==> config.mk <==
export PLATFORM = asap7
export DESIGN_NAME = ghrd_pio_debounce
export DESIGN_NICKNAME = d
export VERILOG_FILES = /design/src/rtl/ghrd_pio_debounce.sv
export SDC_FILE = /design/constraint.sdc
export NUM_CORES = 1
export LEC_CHECK = 0
export ABC_AREA = 1
export BUFFER_PORTS_ARGS = -buffer_cell BUFx4_ASAP7_75t_R
export CAP_MARGIN = 20
export CORE_ASPECT_RATIO = 0.75
export CORE_MARGIN = 2.5
export CORE_UTILIZATION = 44
export CORNER = WC
export CTS_CLUSTER_DIAMETER = 25
export DETAILED_ROUTE_END_ITERATION = 10
export MAX_ROUTING_LAYER = M5
export PLACE_DENSITY_LB_ADDON = 0.12
export RECOVER_POWER = 25
export SYNTH_ARGS = -nofsm -noshare
export SYNTH_HDL_FRONTEND = slang
export SYNTH_SLANG_ARGS = --single-unit
==> constraint.sdc <==
# times in ps, capacitances in fF
create_clock -name clk_clk -period 470 [get_ports clk_clk]
set_input_delay 23.5 -clock clk_clk [delete_from_list [all_inputs] [get_ports clk_clk]]
set_output_delay 23.5 -clock clk_clk [all_outputs]
set_load 5 [all_outputs]
==> src/rtl/ghrd_pio_debounce.sv <==
// WIDTH-bit input PIO bank with synchroniser, debounce, edge capture and irq, plus
// a WIDTH-bit output bank with atomic set/clear. Define PIO_DEBOUNCE_EN to build the debounce counters.
module ghrd_pio_debounce #(
    parameter int unsigned      WIDTH           = 4,
    parameter int unsigned      DEBOUNCE_CYCLES = 50000,
    parameter int unsigned      EDGE_TYPE       = 0,
    parameter logic [WIDTH-1:0] RESET_OUT       = '0
) (
    input  logic             clk_clk,
    input  logic             reset_reset,
    input  logic [2:0]       avs_address,
    input  logic             avs_read,
    input  logic             avs_write,
    input  logic [31:0]      avs_writedata,
    output logic [31:0]      avs_readdata,
    output logic             irq,
    input  logic [WIDTH-1:0] in_port,
    output logic [WIDTH-1:0] out_port
);

    typedef enum logic [1:0] {PRIME_1, PRIME_2, PRIME_LOAD, RUN} prime_t;

    prime_t           state;
    prime_t           state_next;
    logic [WIDTH-1:0] meta;
    logic [WIDTH-1:0] sync;
    logic [WIDTH-1:0] stable;
    logic [WIDTH-1:0] stable_next;
    logic [WIDTH-1:0] edge_cap;
    logic [WIDTH-1:0] edge_next;
    logic [WIDTH-1:0] new_edge;
    logic [WIDTH-1:0] edge_clr;
    logic [WIDTH-1:0] mask;
    logic [WIDTH-1:0] wr_data;
    logic [WIDTH-1:0] rise;
    logic [WIDTH-1:0] fall;
    logic [31:0]      rd_mux;

    assign wr_data = avs_writedata[WIDTH-1:0];

    if (WIDTH < 32) begin : g_unused
        logic unused_wdata;
        assign unused_wdata = ^avs_writedata[31:WIDTH];
    end

`ifdef PIO_DEBOUNCE_EN
    localparam int unsigned    CW       = $clog2(DEBOUNCE_CYCLES + 1);
    localparam logic [CW-1:0]  CNT_LAST = CW'(DEBOUNCE_CYCLES - 1);

    logic [CW-1:0] cnt      [WIDTH];
    logic [CW-1:0] cnt_next [WIDTH];

    always_ff @(posedge clk_clk or posedge reset_reset) begin
        if (reset_reset) begin
            for (int unsigned i = 0; i < WIDTH; i++) cnt[i] <= '0;
        end else begin
            cnt <= cnt_next;
        end
    end
`endif

    // Priming sequencer: stable is loaded straight from sync on the 3rd clock after release.
    always_ff @(posedge clk_clk or posedge reset_reset) begin
        if (reset_reset) state <= PRIME_1;
        else             state <= state_next;
    end

    always_comb begin
        state_next = state;
        case (state)
            PRIME_1:    state_next = PRIME_2;
            PRIME_2:    state_next = PRIME_LOAD;
            PRIME_LOAD: state_next = RUN;
            default:    state_next = RUN;
        endcase
    end

    always_comb begin
        stable_next = stable;
`ifdef PIO_DEBOUNCE_EN
        cnt_next = cnt;
`endif
        if (state == PRIME_LOAD) begin
            stable_next = sync;
        end else if (state == RUN) begin
`ifdef PIO_DEBOUNCE_EN
            for (int unsigned i = 0; i < WIDTH; i++) begin
                if (sync[i] == stable[i]) begin
                    cnt_next[i] = '0;
                end else if (cnt[i] == CNT_LAST) begin
                    stable_next[i] = sync[i];
                    cnt_next[i]    = '0;
                end else begin
                    cnt_next[i] = cnt[i] + 1'b1;
                end
            end
`else
            stable_next = sync;
`endif
        end
    end

    always_comb begin
        rise     = ~stable & stable_next;
        fall     = stable & ~stable_next;
        new_edge = '0;
        if (state == RUN) begin
            case (EDGE_TYPE)
                0:       new_edge = rise;
                1:       new_edge = fall;
                default: new_edge = rise | fall;
            endcase
        end
        edge_clr  = (avs_write && avs_address == 3'd3) ? wr_data : '0;
        // A fresh edge beats a same-cycle write-1-to-clear.
        edge_next = (edge_cap & ~edge_clr) | new_edge;
    end

    always_comb begin
        rd_mux = '0;
        case (avs_address)
            3'd0:    rd_mux[WIDTH-1:0] = stable;
            3'd1:    rd_mux[WIDTH-1:0] = sync;
            3'd2:    rd_mux[WIDTH-1:0] = mask;
            3'd3:    rd_mux[WIDTH-1:0] = edge_cap;
            default: rd_mux = '0;
        endcase
    end

    always_ff @(posedge clk_clk or posedge reset_reset) begin
        if (reset_reset) begin
            meta         <= '0;
            sync         <= '0;
            stable       <= '0;
            edge_cap     <= '0;
            mask         <= '0;
            irq          <= 1'b0;
            avs_readdata <= '0;
            out_port     <= RESET_OUT;
        end else begin
            meta     <= in_port;
            sync     <= meta;
            stable   <= stable_next;
            edge_cap <= edge_next;
            irq      <= |(edge_cap & mask);
            if (avs_read) avs_readdata <= rd_mux;
            if (avs_write) begin
                case (avs_address)
                    3'd0:    out_port <= wr_data;
                    3'd2:    mask     <= wr_data;
                    3'd4:    out_port <= out_port | wr_data;
                    3'd5:    out_port <= out_port & ~wr_data;
                    default: ;
                endcase
            end
        end
    end

endmodule
---- Word-level counts from Yosys, hierarchy flattened ----
Cells that the tools add are included.
word-level totals
  register bits after elaboration ......... 31
  input bits .............................. 43
  output and inout port bits .............. 37
  logic and storage cells ................. 40
cells by class
  eq/ne operators ......................... 8
  multiplexer cells ....................... 7
  bitwise operators ....................... 9
  reductions and logical operators ........ 7
operators with widths
  cell                                                                   count
  4-bit AND                                                              4
  4-bit 2-to-1 mux                                                       4
  4-bit case mux with 4 select lines                                     1
  4-bit NOT                                                              3
  4-bit case mux with 3 select lines                                     1
  4-bit OR                                                               2
  3-bit by 2-bit equality test with 1-bit output, second input constant  2
  3-bit equality test, second input constant                             2
  2-bit equality test, second input constant                             2
  2-bit case mux with 2 select lines                                     1
  2-bit AND reduction                                                    2
  4-bit OR reduction                                                     1
  3-bit by 1-bit equality test with 1-bit output, second input constant  1
  3-bit logical NOT                                                      1
  3-bit nonzero test                                                     1
  2-bit by 1-bit equality test with 1-bit output, second input constant  1
  2-bit logical NOT                                                      1
  1-bit logical AND                                                      1

---- Logic depth before layout (Yosys ltp) ----
Gate-level depths: netlist (run 1).
  depth after elaboration ................. 6
  mapped depth ............................ 6
  depth with buffers taken out ............ 5

---- Worst setup path before layout (run 1) ----
Ideal clock, no wire load.
  kind .................................... reg2reg
  start ................................... register state[0]
  end ..................................... register edge_cap[2]
  arrival time ............................ 204.0 ps
  path slack .............................. 226.6 ps
  cell stages (with the launch flop) ...... 4
  period minus slack after synthesis ...... 243.4 ps
  cells stage by stage .................... DFFASRHQNx1 > OR2x2 > OR3x1 > OAI21x1
on the way
  cells in the longest elaborated chain, start to end .. 6
ends and longest elaborated chain
  item                    line     RTL
  from (decl)             23       prime_t state;
  from (signal assigned)  65       else state <= state_next;
  2-bit equality test     85, 107
  4-bit 2-to-1 mux        85       end else if (state == RUN) begin
  4-bit 2-to-1 mux        83       if (state == PRIME_LOAD) begin
  4-bit AND               104      rise = ~stable & stable_next;
  4-bit 2-to-1 mux *      107      if (state == RUN) begin
  4-bit OR *              116      edge_next = (edge_cap & ~edge_clr) | new_edge;
  named net edge_next[2]  30       logic [WIDTH-1:0] edge_next;
  to (signal assigned)    144      edge_cap <= edge_next;
  to (decl)               29       logic [WIDTH-1:0] edge_cap;
Mark *: on every way through the listed nets, which the timed path passes. The rest lies on a longest branch.
A chain may end at the register's enable or synchronous reset.

---- Worst setup path in the final report (run 1) ----
  start ................................... register out_port[1]
  end ..................................... output out_port[1]
RTL lines
  item                    line  RTL
  from (decl)             18    output logic [WIDTH-1:0] out_port
  from (signal assigned)  149   3'd0: out_port <= wr_data;
  from (signal assigned)  151   3'd4: out_port <= out_port | wr_data;
  from (signal assigned)  152   3'd5: out_port <= out_port & ~wr_data;
No word-level cell between the ends.

==> results of run 1 <==
-- report_power, final --
group	total (mW)	switching, mW	internal, mW
sequential	0.0615	0.00421	0.0572
clock	0.0391	0.0212	0.0179
combinational	0.0392	0.0246	0.0144
-- registers in the layout (all words and copies together) (netlist names) --
register,cells
meta,4
out_port,4
stable,4
state,2
irq,1
sync,4
edge_cap,4
mask,4
avs_readdata,4
-- worst reg2reg max path, stage by stage (launching register included) --
cell	delay, ps
DFFASRHQNx1	111
OR2x2	53
OR3x1	50
OAI21x1	14
-- how the worst max path moves through the flow --
stage                                  startpoint                     to  slack [ps]  cells after the start
after detailed placement       state[0]$_DFF_PP0_  edge_cap[3]$_DFF_PP0_         214                      3
after global placement         state[0]$_DFF_PP0_  edge_cap[3]$_DFF_PP0_         215                      3
after floorplan                state[0]$_DFF_PP0_  edge_cap[2]$_DFF_PP0_         227                      3
after global routing      out_port[1]$_DFFE_PP0P_            out_port[1]         186                      2
after CTS                 out_port[1]$_DFFE_PP0P_            out_port[1]         193                      2
final                     out_port[1]$_DFFE_PP0P_            out_port[1]         199                      2
-- cell families after synthesis --
group | count (synthesis) | synth area share (%)
compound gates | 25 | 11.0
buf+inv | 62 | 15.7
flops | 31 | 47.2
other cells | 2 | 0.351
simple gates | 63 | 25.8
-- metrics by stage --
step           worst slack, ps  instances  area [sq um]
2_1_floorplan              227        240          27.4
3_3_place_gp               215        278          28.6
3_5_place_dp               214        278          28.6
4_1_cts                    193        299          30.3
5_1_grt                    186        304          30.7
6_report                   199        304          30.7
-- cell usage after synthesis --
master,number,area share (%)
AO21x1,4,1.4
OR2x2,1,0.35
NOR2x1,21,7.4
AND3x1,9,3.2
OAI22x1,1,0.59
INVx3,1,0.29
NAND2x2,1,0.59
NAND3x2,1,1.2
INVx4,1,0.35
OR3x1,5,1.8
BUFx2,31,9.1
OAI21x1,8,3.7
NOR2x2,1,0.59
DFFASRHQNx1,31,47
INVx1,28,4.9
TIEHIx1,1,0.18
OA21x2,6,2.5
BUFx12f,1,1.1
NAND2x1,16,5.6
TIELOx1,1,0.18
NAND3x1,2,1.3
NOR3x1,6,3.9
AOI21x1,6,2.8
-- final cells by class --
type	instances	area (sq um)	area share, %
clock buffer	7	0.642	2.09
clock inverter	1	0.0875	0.285
inverter	30	1.39	4.52
multi-input combinational	88	9.16	29.8
sequential	31	11.8	38.3
tap	46	1.34	4.37
tie	59	2.58	8.41
timing repair buffer	42	3.73	12.2
-- routing by layer --
layer | up-vias | track usage (%)
M1 | 621 | -
M2 | 798 | 7.86
M3 | 79 | 7.18
M4 | 40 | 2.33
M5 | 0 | 1.75
M6 | 0 | -
M7 | - | -
-- timing repair --
item	4_1_cts	5_1_grt
setup buffers	0	0
hold endpoints to repair	18	7
gates resized for setup	0	0
hold buffers	13	5
==> results.toml, run 1 <==
[status]
status = "complete, but fails checks"
violations = "max-slew violations"

[routing]
wire_per_inst_um = 1.62
route.m3.wl_um = 221
wirelength_um = 492
route.m4.wl_um = 46
vias_per_cell = 5.06
vias = 1538
drtIter0Drc = 10
drt_first_pass_iters = 2
drc = 0
drt-m2-wl_um = 188
ant_nets = 0
top_layer = "M5"

[critical_path]
r2r_start = "state[0]$_DFF_PP0_"
cp.arrival_ps = 247
rrSetupSlack_ps = 207
max_stage_delay_ps = 95
crit_chain = "INVx1, BUFx4"
cp_slowest_cell = "DFFASRHQNx1"
path_buf_inv = 2
cp_top_family = "flip-flops"
cp.required_ps = 447
start_kind = "flip-flop"
end_kind = "output pin"
crit_path_max_fanout = 2
reg2reg_depth = 3
critical_path_class = "flip-flop to output pin"
r2r_end = "edge_cap[0]$_DFF_PP0_"

[clock_network]
cts_tree = "done"
clk_pin_slew_ps = 47
clock-root-buffer = "BUFx2"
cts_buffer_depth = 2
htreeDepth = 2
clock_latency_ps = 77
cts_sinks = 31
cts_made_buffers = 5

[finish]
final_layout_size_suffix_gt1_share_pct = 24.0
final_util_pct = 57.2
area_delta_synth_final_pct = 23.2
fin_nets = 300
fillCellCount = 323
final_cell_mix = "DFFASRHQNx1 (31), TIEHIx1 (31), INVx1 (28), TIELOx1 (28), BUFx2 (25)"
n_antenna_cell = 0

[synthesis]
synth.distinct_cells = 23
syn_area_sq_um = 24.9
ys_warn_count = 1
ys_seq_area_share_pct = 47.2
ys_ff_latch = 31
avgSynthCellArea_sq_um = 0.136
syn_inst = 183

[sta]
finalCritPeriodShare_pct = 57.6
max-slew-margin-rel_pct = -26.1
min_period_ps = 271
clock_skew_ps = 8.99
rsz0062_at_grt = "false"
fmax_ghz = 3.69
maxSlewViolCount = 32
worst_slew_pin_slew_ps = 403
setup_tns_ps = 0
finalHoldViolCount = 0
whs_ps = 7.00
setup_viol = 0

[floorplanning]
dieArea_sq_um = 158
pin_count = 80
die_w_um = 13.7
core-area_sq_um = 53.7
fp-row-count = 23
initial_core_util_pct = 46.4
die_h_um = 11.5

[power]
p_per_area_nw_per_um2 = 4560
leakagePower_nw = 254
peakVddDrop_uv = 1670
total_power_mw = 0.140

[global_routing]
grt_max_degree = 32
first_global_vias = 1501
grt-ovfl-total = 0
grtUsageTotal_pct = 5.06
grt_pass1_wl_um = 774

[min_path]
hold_path_depth = 3
hold_start = "avs_write"
whs_endpoint = "edge_cap[2]$_DFF_PP0_"
hold_path_class = "input port to flip-flop"

[flow_run]
cap_violations = 0

[placed_design]
port_buffers = 23
place.gp.congestion = 0.614
dp_hpwl_um = 403
Power figures use the tool's default switching activity.
==> inputs of run 2 (changes only) <==
Clock period 470 ps to 235 ps, I/O delays scaled along.
==> results.toml, run 2 (same netlist as run 1, synthesis figures left out) <==
[finish]
fillCellCount = 320
area_delta_synth_final_pct = 33.6
final_layout_size_suffix_gt1_share_pct = 33.7
n_antenna_cell = 0
fin_nets = 327
mostFrequentLayoutCell = "BUFx2"
stdcell_count = 331
final_cell_mix = "BUFx2 (47), DFFASRHQNx1 (31), TIEHIx1 (31), TIELOx1 (28)"

[floorplanning]
fp-row-count = 23
pin_count = 80
die_w_um = 13.7
core-area_sq_um = 53.7
die_h_um = 11.5
initial_core_util_pct = 46.4
dieArea_sq_um = 158

[placed_design]
port_buffers = 23
dp_hpwl_um = 414
dp_worst_setup_slack_ps = -5.18
place.gp.congestion = 0.627
dp.cells = 284

[routing]
drc = 0
route.m4.wl_um = 48
drt-m2-wl_um = 194
drt_first_pass_iters = 2
vias_per_cell = 5.05
vias = 1671
wirelength_um = 527
drtIter0Drc = 50
route.m3.wl_um = 243
wire_per_inst_um = 1.59
ant_nets = 0

[power]
leakagePower_nw = 304
total_power_mw = 0.298
peakVddDrop_uv = 3740
p_per_area_nw_per_um2 = 8950

[sta]
setup_slack_ps = -14.4
rsz0062_at_grt = "true"
worst_slew_pin_slew_ps = 173
min_period_ps = 249
setup_viol = 13
clock_skew_ps = 7.68
finalHoldViolCount = 0
fmax_ghz = 4.01
maxSlewViolCount = 0
max-slew-margin-rel_pct = 45.8
finalCritPeriodShare_pct = 106

[clock_network]
clock_latency_ps = 77
cts_tree = "done"
clk_pin_slew_ps = 51
htreeDepth = 2
cts_sinks = 31
cts_made_buffers = 5
cts_buffer_depth = 2
clock-root-buffer = "BUFx2"

[global_routing]
grt_pass1_wl_um = 818
grt_max_degree = 20
grt-ovfl-total = 0
grtUsageTotal_pct = 5.31
first_global_vias = 1647

[critical_path]
critical_path_class = "flip-flop to flip-flop"
rrSetupSlack_ps = -14
r2r_end = "edge_cap[2]$_DFF_PP0_"
reg2reg_depth = 3
crit_path_max_fanout = 4
cp.arrival_ps = 296
r2r_start = "state[0]$_DFF_PP0_"
end_kind = "flip-flop"
start_kind = "flip-flop"
cp.required_ps = 282

[min_path]
hold_path_class = "input port to flip-flop"
hold_start = "avs_read"
hold_path_depth = 4
whs_endpoint = "avs_readdata[0]$_DFFE_PP0P_"

[flow_run]
cap_violations = 0

[status]
violations = "negative setup slack"
status = "complete, but fails checks"
[run 2: timing repair]
action,in CTS,in global routing
endpoints found under the hold margin,32,6
pin swaps,1,3
setup buffers,7,6
hold buffers,22,4
resized for setup,25,0
setup endpoints to repair,14,20
[run 2: final cells by class]
cell class	count	area (sq um)	share of cell area, %
clock buffers	6	0.569	1.71
flip-flops and latches	31	11.8	35.3
clock inverters	2	0.175	0.526
repair buffers	69	6.21	18.7
multi-input cells	88	9.16	27.5
tie cells	59	2.58	7.76
inverters	30	1.49	4.47
well taps	46	1.34	4.03
[run 2: metal layers]
| metal | part of all wire [%] | global-route usage, % |
|---|---|---|
| M2 | 37 | 8.18 |
| M3 | 46 | 7.64 |
| M4 | 9.1 | 2.25 |
| M5 | 7.6 | 1.95 |
| M6 | 0 | - |
| M7 | 0 | - |
[run 2: critical path, cell delays in order, from the launching register on]
cell and delay (ps):
DFFASRHQNx1 101, OR2x2 50, OR3x1 53, OAI21x1 14
[run 2: power by group]
group,switching [mW],total [mW],internal [mW]
Combinational,0.0542,0.0954,0.0410
Sequential,0.00855,0.123,0.114
Clock,0.0451,0.0795,0.0344
Total,0.108,0.298,0.190
[run 2: stage by stage]
step	cell area (sq um)	setup TNS (ps)	hold slack, ps	util [%]
3_5_place_dp	29.2	-22.2	30.4	54.3
5_1_grt	33.3	-262	4.00	62.0
2_1_floorplan	27.4	-27.3	-7.11	-
6_report	33.3	-102	5.59	62.0
3_3_place_gp	29.2	-15.4	30.3	54.3
4_1_cts	32.5	-131	0.336	60.6
[run 2: how the worst max path moves through the flow]
stage,to,startpoint,cells after the start
global placement,edge_cap[3]$_DFF_PP0_,state[0]$_DFF_PP0_,3
CTS,edge_cap[0]$_DFF_PP0_,state[0]$_DFF_PP0_,3
global route,edge_cap[3]$_DFF_PP0_,state[1]$_DFF_PP0_,3
detailed placement,edge_cap[0]$_DFF_PP0_,state[0]$_DFF_PP0_,3
finish,edge_cap[2]$_DFF_PP0_,state[0]$_DFF_PP0_,3
floorplan,edge_cap[2]$_DFF_PP0_,state[0]$_DFF_PP0_,3
